--- src/rtl/a3_stream_serializer_pkg.sv ---
// Shared fp32 field positions, FSM state encodings and the subnormal flush helper
// for the level-3 approximation stream serializer.
package a3_stream_serializer_pkg;

    localparam int FP32_W       = 32;
    localparam int FP32_EXP_MSB = 30;
    localparam int FP32_EXP_LSB = 23;
    localparam int FP32_MAN_MSB = 22;

    localparam logic [1:0] ST_IDLE  = 2'd0;
    localparam logic [1:0] ST_EMIT0 = 2'd1;
    localparam logic [1:0] ST_EMIT1 = 2'd2;

    // Subnormal (exp==0, mantissa!=0) becomes a zero that keeps its sign.
    function automatic logic [FP32_W-1:0] fp32_flush_denorm(input logic [FP32_W-1:0] x);
        logic [FP32_W-1:0] r;
        r = x;
        if ((x[FP32_EXP_MSB:FP32_EXP_LSB] == '0) && (x[FP32_MAN_MSB:0] != '0)) begin
            r = {x[FP32_W-1], {(FP32_W-1){1'b0}}};
        end
        return r;
    endfunction

endpackage

--- src/rtl/a3_stream_serializer_pair_sync_fifo.sv ---
// Single-clock FIFO of (a3_0, a3_1) pairs with a registered occupancy count.
// Writes while full and reads while empty are ignored; clear empties it synchronously.
module pair_sync_fifo #(
    parameter int DEPTH = 8,
    parameter int W     = 64,
    localparam int AW   = $clog2(DEPTH)
) (
    input  logic          clk,
    input  logic          rst,
    input  logic          clear,
    input  logic          wr_en,
    input  logic [W-1:0]  wr_data,
    input  logic          rd_en,
    output logic [W-1:0]  rd_data,
    output logic          full,
    output logic          empty,
    output logic [AW:0]   count
);

    logic [W-1:0]  mem_q [DEPTH];
    logic [AW-1:0] wr_ptr_q, wr_ptr_d;
    logic [AW-1:0] rd_ptr_q, rd_ptr_d;
    logic [AW:0]   count_q, count_d;
    logic          do_wr, do_rd;

    assign full    = (count_q == (AW+1)'(DEPTH));
    assign empty   = (count_q == '0);
    assign count   = count_q;
    assign rd_data = mem_q[rd_ptr_q];

    assign do_wr = wr_en & ~full;
    assign do_rd = rd_en & ~empty;

    // Pointers are AW bits wide so they wrap modulo DEPTH on their own.
    always_comb begin
        wr_ptr_d = wr_ptr_q;
        rd_ptr_d = rd_ptr_q;
        count_d  = count_q;
        if (do_wr) wr_ptr_d = wr_ptr_q + 1'b1;
        if (do_rd) rd_ptr_d = rd_ptr_q + 1'b1;
        if (do_wr && !do_rd)      count_d = count_q + 1'b1;
        else if (!do_wr && do_rd) count_d = count_q - 1'b1;
    end

    always_ff @(posedge clk or posedge rst) begin
        if (rst) begin
            wr_ptr_q <= '0;
            rd_ptr_q <= '0;
            count_q  <= '0;
        end else if (clear) begin
            wr_ptr_q <= '0;
            rd_ptr_q <= '0;
            count_q  <= '0;
        end else begin
            wr_ptr_q <= wr_ptr_d;
            rd_ptr_q <= rd_ptr_d;
            count_q  <= count_d;
        end
    end

    always_ff @(posedge clk) begin
        if (do_wr && !clear) mem_q[wr_ptr_q] <= wr_data;
    end

endmodule

--- src/rtl/a3_stream_serializer.sv ---
// Buffers fp32 approximation pairs and streams them out a3_0 first over valid/ready.
// Define FP32_DENORM_FLUSH_EN to flush subnormal samples to signed zero on load.
module a3_stream_serializer
    import a3_stream_serializer_pkg::*;
#(
    parameter int FIFO_DEPTH = 8,
    localparam int AW        = $clog2(FIFO_DEPTH)
) (
    input  logic              clk_312_5,
    input  logic              rst,
    input  logic              clear,
    input  logic              din_valid,
    input  logic [FP32_W-1:0] a3_0,
    input  logic [FP32_W-1:0] a3_1,
    output logic              dout_valid,
    input  logic              dout_ready,
    output logic [FP32_W-1:0] dout,
    output logic              dout_phase,
    output logic [AW:0]       fifo_level,
    output logic              overflow,
    output logic [1:0]        dbg_state_o
);

    // Output handshake: a sample transfers on a rising edge where dout_valid & dout_ready;
    // while dout_valid is high and dout_ready low, dout, dout_phase and dout_valid hold.

    logic [1:0]        state_q, state_d;
    logic [FP32_W-1:0] dout_q, dout_d;
    logic [FP32_W-1:0] hold_q, hold_d;
    logic              phase_q, phase_d;
    logic              valid_q, valid_d;
    logic              ovf_q, ovf_d;

    logic [2*FP32_W-1:0] fifo_rd_data;
    logic                fifo_full, fifo_empty, pop;
    logic                accept;

    pair_sync_fifo #(
        .DEPTH (FIFO_DEPTH),
        .W     (2*FP32_W)
    ) u_fifo (
        .clk     (clk_312_5),
        .rst     (rst),
        .clear   (clear),
        .wr_en   (din_valid),
        .wr_data ({a3_1, a3_0}),
        .rd_en   (pop),
        .rd_data (fifo_rd_data),
        .full    (fifo_full),
        .empty   (fifo_empty),
        .count   (fifo_level)
    );

    function automatic logic [FP32_W-1:0] load_sample(input logic [FP32_W-1:0] x);
`ifdef FP32_DENORM_FLUSH_EN
        return fp32_flush_denorm(x);
`else
        return x;
`endif
    endfunction

    assign accept = valid_q & dout_ready;

    always_comb begin
        state_d = state_q;
        dout_d  = dout_q;
        hold_d  = hold_q;
        phase_d = phase_q;
        valid_d = valid_q;
        pop     = 1'b0;
        ovf_d   = ovf_q | (din_valid & fifo_full);
        case (state_q)
            ST_IDLE: begin
                if (!fifo_empty) begin
                    pop     = 1'b1;
                    dout_d  = load_sample(fifo_rd_data[FP32_W-1:0]);
                    hold_d  = fifo_rd_data[2*FP32_W-1:FP32_W];
                    phase_d = 1'b0;
                    valid_d = 1'b1;
                    state_d = ST_EMIT0;
                end
            end
            ST_EMIT0: begin
                if (accept) begin
                    dout_d  = load_sample(hold_q);
                    phase_d = 1'b1;
                    state_d = ST_EMIT1;
                end
            end
            ST_EMIT1: begin
                // Chain straight into the next pair so the stream has no bubble.
                if (accept) begin
                    if (!fifo_empty) begin
                        pop     = 1'b1;
                        dout_d  = load_sample(fifo_rd_data[FP32_W-1:0]);
                        hold_d  = fifo_rd_data[2*FP32_W-1:FP32_W];
                        phase_d = 1'b0;
                        state_d = ST_EMIT0;
                    end else begin
                        valid_d = 1'b0;
                        state_d = ST_IDLE;
                    end
                end
            end
            default: begin
                valid_d = 1'b0;
                state_d = ST_IDLE;
            end
        endcase
    end

    always_ff @(posedge clk_312_5 or posedge rst) begin
        if (rst) begin
            state_q <= ST_IDLE;
            dout_q  <= '0;
            hold_q  <= '0;
            phase_q <= 1'b0;
            valid_q <= 1'b0;
            ovf_q   <= 1'b0;
        end else if (clear) begin
            state_q <= ST_IDLE;
            dout_q  <= '0;
            hold_q  <= '0;
            phase_q <= 1'b0;
            valid_q <= 1'b0;
            ovf_q   <= 1'b0;
        end else begin
            state_q <= state_d;
            dout_q  <= dout_d;
            hold_q  <= hold_d;
            phase_q <= phase_d;
            valid_q <= valid_d;
            ovf_q   <= ovf_d;
        end
    end

    assign dout_valid  = valid_q;
    assign dout        = dout_q;
    assign dout_phase  = phase_q;
    assign overflow    = ovf_q;
    assign dbg_state_o = state_q;

endmodule

--- config.mk ---
export PLATFORM = asap7
export DESIGN_NAME = a3_stream_serializer
export DESIGN_NICKNAME = d
export VERILOG_FILES = /design/src/rtl/a3_stream_serializer_pkg.sv /design/src/rtl/a3_stream_serializer_pair_sync_fifo.sv /design/src/rtl/a3_stream_serializer.sv
export SDC_FILE = /design/constraint.sdc
export NUM_CORES = 1
export LEC_CHECK = 0
export BUFFER_PORTS_ARGS = -buffer_cell BUFx2_ASAP7_75t_R
export CAP_MARGIN = 5
export CORE_MARGIN = 3
export CORE_UTILIZATION = 55
export CORNER = TC
export CTS_CLUSTER_SIZE = 28
export DETAILED_ROUTE_END_ITERATION = 12
export MAX_ROUTING_LAYER = M5
export PLACE_DENSITY = 0.81
export SYNTH_ARGS = -nofsm -noshare
export SYNTH_HDL_FRONTEND = slang
export SYNTH_HIERARCHICAL = 1
export SYNTH_MINIMUM_KEEP_SIZE = 0
export SYNTH_SLANG_ARGS = --single-unit
--- constraint.sdc ---
# times in ps, capacitances in fF
create_clock -name clk_312_5 -period 480 [get_ports clk_312_5]
set_clock_uncertainty 10 [all_clocks]
set_input_delay 72 -clock clk_312_5 [delete_from_list [all_inputs] [get_ports clk_312_5]]
set_output_delay 72 -clock clk_312_5 [all_outputs]
set_load 2 [all_outputs]
==> results.cfg, run 1 <==
[timing]
relSlewSlack = 0.1301
rsz0062_at_grt = false
hold_viol_final = 0
period_share = 0.9579
finalSetupViolCount = 0
fin_crit_ps = 459.8
fmax_mhz = 2175
fin_tns_setup_ps = 0
maxSlewViolCount = 0
tightest_slew_ps = 278.4
hold_ws_ps = 5.568

[worst_setup_path]
crit_slowest_cell = OA211x2
required_ps = 563
critical_path_class = register to register
crit_buf_inv = 2
r2r_setup_slack_ps = 20
worstSetupEndpointType = register
cp-start-kind = register
crit_family = compound AO/OA/AOI/OAI gates
crit_arrival_ps = 543
path_cells = BUFx6f -> BUFx24 -> OA211x2 -> OR3x1 -> OA21x2 -> OR3x1 -> OA211x2
max_stage_delay_ps = 83
crit_fanout = 81

[placed_design]
routabilityCongestion = 0.6389
dp.cells = 3276
placed_cell_area_um2 = 401.7
port_buffers = 109
post-dp-hpwl_um = 5360

[routing]
drt_wl_total_um = 8400
antenna_left = 0
drt_iter0_markers = 650
num_vias = 26130
firstDrtPassIters = 4
post_drt_wl_per_cell_um = 2.468
viasPerCell = 7.679
post-route-drc-count = 0

[min_path]
hold_path.class = input pin to register

[floorplanning]
die-area_mm2 = 0.001084
io_pins = 110
core_area_um2 = 711.6
die_height_um = 32.93
row_count = 98
die_w_um = 32.93
start_util = 0.5604

[finish]
n_fill_cell = 3394
antenna_cells = 0
nNetsFinal = 3202
final_cells = 3403
final_util = 0.5895
finish.instance_area_um2 = 419.5
area_growth_pct = 5.199
drive_gt1_frac = 0.2347

[cts]
post_cts_resize_count = 0
clkLatencyLatePin_ps = 105
clk_path_buf_depth = 3
cts_tree = built
clock_sinks = 591
htree_levels = 1
clk_pin_slew_worst_paths_ps = 20
root_buffer = BUFx8
cts_buffers = 30

[synth]
synth_seq_area_share = 0.4495
synth_seq_cells = 591
syn_area_um2 = 398.8
synthTopCellsByArea = DFFHQNx1, AO21x1, NOR2x1
syn_avg_cell_area_um2 = 0.1316
ys_types = 35
async_reset_ff_frac = 0.1337
syn_inst = 3031
synth_top_area_frac = 0.3744
ys.flop_type = DFFHQNx1
ys_top_cells_by_count = AO21x1, DFFHQNx1, NOR2x1, INVx1, NAND2x1
post-synth-top-count-cell = AO21x1
netlist.top_cell.by_area = DFFHQNx1
yosysWarnings = 33

[power_and_ir_drop]
ir_drop_mv = 7.655
leakagePower_nw = 357.0
powerDensity_mw_per_mm2 = 14860

[grt]
grt_max_degree = 131
grt_pass1_wl_um = 12780
grt-ovfl-total = 0
grt_pass1_vias = 23800
grt_usage = 0.1162

[job]
cap_violations = 0

[outcome]
status = finished, final reports clean
[routing by layer]
layer	track usage	up-vias	routed length [um]
M5	0.01416	0	211
M1	-	10140	-
M6	-	0	0
M7	-	-	0
M4	0.02208	154	923
M3	0.1883	1557	4156
M2	0.2067	14280	3108
[kinds of logic after synthesis]
| group | after synthesis | share of synthesized area |
|---|---|---|
| flops | 591 | 0.4495 |
| compound gates | 1020 | 0.2633 |
| xor+xnor | 6 | 0.002413 |
| other cells | 2 | 0.0002194 |
| simple gates | 891 | 0.1971 |
| buf+inv | 521 | 0.08742 |
[final timing paths]
path | startpoint | to | cells after the start
worst max-delay path | u_fifo/rd_ptr_q[1] | hold_q[3] | 7
worst min-delay path | a3_0[30] | u_fifo/mem_q[2][30] | 3
worst max register to register | u_fifo/rd_ptr_q[1] | hold_q[3] | 7
worst min register to register | dout[12] | dout[12] | 1
max in group asynchronous | rst | hold_q[19] | 4
min in group asynchronous | rst | overflow | 3
[sequential cells by signal (all words and copies together) (netlist names), 2 cells and up]
register and count:
u_fifo/wr_ptr_q 3, dbg_state_o 2, u_fifo/mem_q 512, u_fifo/rd_ptr_q 3, dout 32, hold_q 32, u_fifo/count 4
[worst reg2reg max path, stage by stage (launching register included)]
cell and delay [ps]:
DFFASRHQNx1 81, BUFx6f 41, BUFx24 73, OA211x2 132, OR3x1 31, OA21x2 20
OR3x1 28, OA211x2 35
[stage by stage]
stage	worst slack [ps]	power, mW
after floorplan	44.74	4.926
after global placement	77.60	5.191
after detailed placement	72.36	5.240
after CTS	63.70	6.216
after global routing	41.77	6.414
final	20.20	6.235
[what timing repair did]
item,4_1_cts,5_1_grt
setup endpoints to repair,0,0
setup buffers,0,0
hold endpoints to repair,556,1
hold buffers,69,1
[layout by cell type (no fill, tap or decap), types with 8 or more instances in the layout]
cell type	instances
AO21x1	518
DFFHQNx1	512
NOR2x1	447
INVx1	275
NAND2x1	263
OA211x2	212
BUFx2	186
OA21x2	139
OR3x1	82
DFFASRHQNx1	79
TIEHIx1	79
OR2x2	68
OAI21x1	66
AOI21x1	37
AOI221x1	32
BUFx16f	28
BUFx6f	26
BUFx3	21
AO22x2	9
BUFx10	9
INVx3	9
AND2x2	8
AND4x1	8
[power breakdown]
| part | switching [mW] | total, mW | internal (mW) |
|---|---|---|---|
| combinational | 1.18 | 2.57 | 1.40 |
| sequential | 0.383 | 2.66 | 2.27 |
| clock | 0.501 | 1.01 | 0.504 |
| total | 2.06 | 6.24 | 4.18 |
[layout make-up]
type                       instances  area (um^2)  share of cell area
multi-input combinational       1917        184.6              0.4400
sequential                       591        179.2              0.4273
timing repair buffer             233        20.34             0.04848
inverter                         281        12.44             0.02965
clock buffer                      45        11.42             0.02721
tap                              246        7.173             0.01710
tie                               79        3.455            0.008237
clock inverter                    11       0.8602            0.002051
No activity file was read; power rests on OpenSTA's default activity.
==> inputs of run 2 (changes only) <==
Settings changed: ABC_AREA set to 1, CTS_CLUSTER_SIZE 28 to unset.
==> results.cfg, run 2 <==
[outcome]
status = finished, final reports clean

[timing]
hold_viol_final = 0
relSlewSlack = 0.1717
fin_tns_setup_ps = 0
fmax_mhz = 2390
rsz0062_at_grt = false
finalSetupViolCount = 0
setup_slack_ps = 61.61
tightest_slew_ps = 265.1
maxSlewViolCount = 0
fin_crit_ps = 418.4
period_share = 0.8716

[min_path]
hold_path.class = input pin to register

[cts]
clk_path_buf_depth = 3
root_buffer = BUFx8
clkLatencyLatePin_ps = 109
htree_levels = 1
cts_buffers = 31
clk_pin_slew_worst_paths_ps = 23
clock_sinks = 591
cts_tree = built
postCtsSetupBuffers = 0

[finish]
antenna_cells = 0
multiInputGateArea_um2 = 190.3
final_cells = 3307
final_common_cell = AO21x1
regMostFlops = u_fifo/mem_q
finish.instance_area_um2 = 420.5
drive_gt1_frac = 0.2900
final_cell_mix = AO21x1, DFFHQNx1, OA21x2
largest_register_ff_count = 512
regArea_um2 = 179.2
n_fill_cell = 3443
final_util = 0.5826
area_growth_pct = 4.474
nNetsFinal = 3104

[routing]
num_vias = 26140
drt_wl_total_um = 8644
post_drt_wl_per_cell_um = 2.614
antenna_left = 0
firstDrtPassIters = 5
viasPerCell = 7.905
drt_iter0_markers = 557
post-route-drc-count = 0

[floorplanning]
io_pins = 110
die-area_mm2 = 0.001092
die_height_um = 33.05
row_count = 99
die_w_um = 33.05
start_util = 0.5576
core_area_um2 = 721.7

[placed_design]
dp.cells = 3180
post-dp-hpwl_um = 5496
place_ws_ps = 80.44
routabilityCongestion = 0.6246
placed_cell_area_um2 = 401.2
port_buffers = 109

[synth]
synth_seq_area_share = 0.4454
syn_inst = 2924
yosysWarnings = 33
synth_seq_cells = 591
synthTopCellsByArea = DFFHQNx1, AO21x1, OA21x2
async_reset_ff_frac = 0.1337
ys.flop_type = DFFHQNx1
netlist.top_cell.by_area = DFFHQNx1
post-synth-top-count-cell = AO21x1
ys_types = 37
syn_avg_cell_area_um2 = 0.1376
syn_area_um2 = 402.5
ys_top_cells_by_count = AO21x1, DFFHQNx1, OA21x2, NOR2x1, NAND2x1
synth_top_area_frac = 0.3710

[worst_setup_path]
cp-start-kind = register
max_stage_delay_ps = 85
crit_top_cell = AND3x4
required_ps = 563
critical_path_class = register to register
crit_family = simple AND/OR/NAND/NOR gates
crit_arrival_ps = 502
crit_slowest_cell = DFFASRHQNx1
crit_fanout = 41
path_cells = NAND2x2 -> INVx2 -> AOI21x1 -> AND3x4 -> AND3x4 -> BUFx6f -> NOR2x1 -> AO21x2
worstSetupEndpointType = register
crit_buf_inv = 2

[power_and_ir_drop]
powerDensity_mw_per_mm2 = 14370
ir_drop_mv = 7.505
leakagePower_nw = 380.6

[grt]
grt_pass1_vias = 23920
grt_pass1_wl_um = 13150
grt_usage = 0.1190
grt-ovfl-total = 0
grt_max_degree = 166

[job]
cap_violations = 0
[run 2: cell types whose count changed after synthesis, sizes merged, moves of 35 or more]
cell and delta:
AND2 +61, AO21 +256, AOI21 +35, INV -170, NOR2 -161, OA21 +186
OA211 -212, OR2 -68, OR3 -77
[run 2: power by group]
part	internal (mW)	total, mW	switching [mW]	leakage [nW]
sequential	2.18	2.46	0.278	125
combinational	1.27	2.53	1.26	236
clock	0.544	1.05	0.511	20.0
total	4.00	6.04	2.05	381
[run 2: final timing paths]
| kind | from | to | slack, ps | cells after the start |
|---|---|---|---|---|
| setup / recovery | u_fifo/count[0] | u_fifo/mem_q[3][30] | 62 | 8 |
| hold / removal | a3_1[9] | u_fifo/mem_q[7][41] | 2 | 3 |
| setup reg to reg | u_fifo/count[0] | u_fifo/mem_q[3][30] | 62 | 8 |
| hold reg to reg | hold_q[8] | hold_q[8] | 54 | 1 |
| max in group asynchronous | rst | dout[28] | 348 | 4 |
| min in group asynchronous | rst | u_fifo/wr_ptr_q[2] | 19 | 4 |
[run 2: timing repair]
action                                 CTS  global route
gates resized for setup                  0             0
endpoints found under the hold margin  523             1
hold buffers                            68             1
[run 2: per-layer routing]
| layer | up-vias | track usage | wire length, um |
|---|---|---|---|
| M6 | 0 | - | 0 |
| M2 | 14430 | 0.2165 | 3207 |
| M1 | 9970 | - | - |
| M4 | 143 | 0.01942 | 924 |
| M5 | 0 | 0.01181 | 198 |
| M3 | 1597 | 0.1934 | 4313 |
| M7 | - | - | 0 |
[run 2: worst register-to-register path, stage by stage (launching register included)]
cell and delay, ps:
DFFASRHQNx1 85, NAND2x2 38, INVx2 16, AOI21x1 32
AND3x4 40, AND3x4 69, BUFx6f 73, NOR2x1 19
AO21x2 26
[run 2: layout make-up]
type	instances	area share
clock inverter	11	0.003780
tap	248	0.01720
timing repair buffer	239	0.05049
clock buffer	46	0.02899
multi-input combinational	1982	0.4526
tie	79	0.008218
sequential	591	0.4263
inverter	111	0.01241
[run 2: cell families after synthesis]
| logic type | after synthesis | share of synthesized area |
|---|---|---|
| compound gates | 1314 | 0.3240 |
| xor+xnor | 4 | 0.001594 |
| fa+ha+maj | 1 | 0.0003261 |
| buf+inv | 349 | 0.08155 |
| flops | 591 | 0.4454 |
| other cells | 2 | 0.0002174 |
| simple gates | 663 | 0.1469 |
[run 2: stage by stage]
step	power [mW]	hold WS (ps)
floorplan	4.690	50.88
global placement	4.961	53.36
detailed placement	5.002	53.33
CTS	6.029	0.3004
global route	6.206	0.6733
finish	6.043	1.913
==> inputs of run 3 (changes only) <==
Settings changed: CAP_MARGIN 5 to 0, CORE_ASPECT_RATIO set to 0.5, MAX_ROUTING_LAYER M5 to unset.
==> results.cfg, run 3 (synthesis results as in run 2) <==
[outcome]
status = finished, final reports clean

[timing]
fmax_mhz = 2320
finalSetupViolCount = 0
maxSlewViolCount = 0
fin_tns_setup_ps = 0
fin_crit_ps = 431.1
tightest_slew_ps = 243.9
period_share = 0.8981
hold_viol_final = 0
relSlewSlack = 0.2378
rsz0062_at_grt = false
setup_slack_ps = 48.91

[worst_setup_path]
crit_family = compound AO/OA/AOI/OAI gates
path_cells = BUFx10 -> BUFx24 -> AO21x1 -> AO21x1 -> AO21x1 -> OAI21x1 -> AOI22x1 -> AOI21x1
crit_fanout = 209
worstSetupEndpointType = register
crit_buf_inv = 2
regToRegEndpoint = dout[15]
r2r_start = u_fifo/rd_ptr_q[0]
required_ps = 544
critical_path_class = register to register
cp-start-kind = register
reg2regPathDepth = 8
cp_num_cells = 8
max_stage_delay_ps = 81
r2r_setup_slack_ps = 49
critPathLaunch = u_fifo/rd_ptr_q[0]
crit_arrival_ps = 495
crit_end = dout[15]
crit_top_cell = AO21x1
crit_slowest_cell = DFFASRHQNx1

[cts]
clkLatencyLatePin_ps = 104
clk_path_buf_depth = 3
cts_buffers = 28
htree_levels = 1
postCtsSetupBuffers = 0
clk_pin_slew_worst_paths_ps = 21
clock_sinks = 591
cts_tree = built
root_buffer = BUFx8

[power_and_ir_drop]
leakagePower_nw = 374.1
ir_drop_mv = 5.947
powerDensity_mw_per_mm2 = 14350

[routing]
post-route-drc-count = 0
num_vias = 25950
dr_wl_m4_um = 772
m2_length_um = 3247
firstDrtPassIters = 4
drt_iter0_markers = 584
antenna_left = 0
drt_wl_total_um = 8290
post_drt_wl_per_cell_um = 2.581
wl_m3_um = 4049
viasPerCell = 8.078

[floorplanning]
die_w_um = 44.26
start_util = 0.5658
core_area_um2 = 711.3
io_pins = 110
die-area_mm2 = 0.001112
row_count = 69
die_height_um = 25.13

[finish]
final_common_cell = AO21x1
finish.instance_area_um2 = 414.6
nNetsFinal = 3086
final_cells = 3212
final_util = 0.5829
area_growth_pct = 3.011
antenna_cells = 0
largest_register_ff_count = 512
drive_gt1_frac = 0.2853
final_cell_mix = AO21x1, DFFHQNx1, OA21x2
regMostFlops = u_fifo/mem_q

[placed_design]
place_ws_ps = 89.52
post-dp-hpwl_um = 5057
port_buffers = 109
dp.cells = 3091
placed_cell_area_um2 = 397.3
routabilityCongestion = 0.5620

[grt]
grt_usage = 0.08550
grt_pass1_vias = 22930
grt_max_degree = 215
grt_pass1_wl_um = 12610
grt-ovfl-total = 0

[job]
cap_violations = 0

[min_path]
hold_path.class = input pin to register
-- run 3: layout make-up --
class / instances / area, um^2
Tap cell: 173 / 5.045
Fill cell: 3421 / 296.7
Tie cell: 79 / 3.455
Inverter: 111 / 5.234
Sequential cell: 591 / 179.2
Multi-Input combinational cell: 1982 / 190.3
Clock inverter: 9 / 0.7582
Timing Repair Buffer: 224 / 19.46
Clock buffer: 43 / 11.07
-- run 3: per-layer routing --
layer  track usage  vias to the layer above
M7               0                        -
M6               0                        2
M5         0.01421                        4
M4         0.01547                      174
M3          0.1735                     1488
M2          0.2099                    14350
M1               -                     9932
-- run 3: what timing repair did --
item	4_1_cts	5_1_grt
hold endpoints to repair	544	0
resized for setup	0	0
hold buffers	68	0
endpoints found under the setup margin	0	11
-- run 3: how the worst min path moves through the flow --
stage | from | end | slack [ps] | depth (start not counted)
after floorplan | hold_q[0] | hold_q[0] | 51 | 1
after global placement | hold_q[0] | hold_q[0] | 53 | 1
after detailed placement | hold_q[1] | hold_q[1] | 53 | 1
after CTS | clear | dout_valid | 2 | 3
after global routing | a3_1[8] | u_fifo/mem_q[7][40] | 1 | 3
final | a3_1[8] | u_fifo/mem_q[7][40] | 6 | 3
-- run 3: per-stage QoR --
stage          hold WS [ps]  power [mW]
6_report              6.426       5.948
5_1_grt               1.389       6.114
4_1_cts               2.209       5.932
3_5_place_dp          53.39       4.978
3_3_place_gp          52.92       4.952
2_1_floorplan         50.88       4.690
-- run 3: power by group --
group / switching, mW / leakage, nW / internal [mW]
sequential: 0.274 / 125 / 2.18
clock: 0.497 / 17.9 / 0.488
combinational: 1.23 / 231 / 1.28
-- run 3: worst register-to-register path, stage delays in order, from the launching register on --
cell,delay [ps]
DFFASRHQNx1,81
BUFx10,40
BUFx24,41
AO21x1,127
AO21x1,23
AO21x1,24
OAI21x1,16
AOI22x1,21
AOI21x1,18
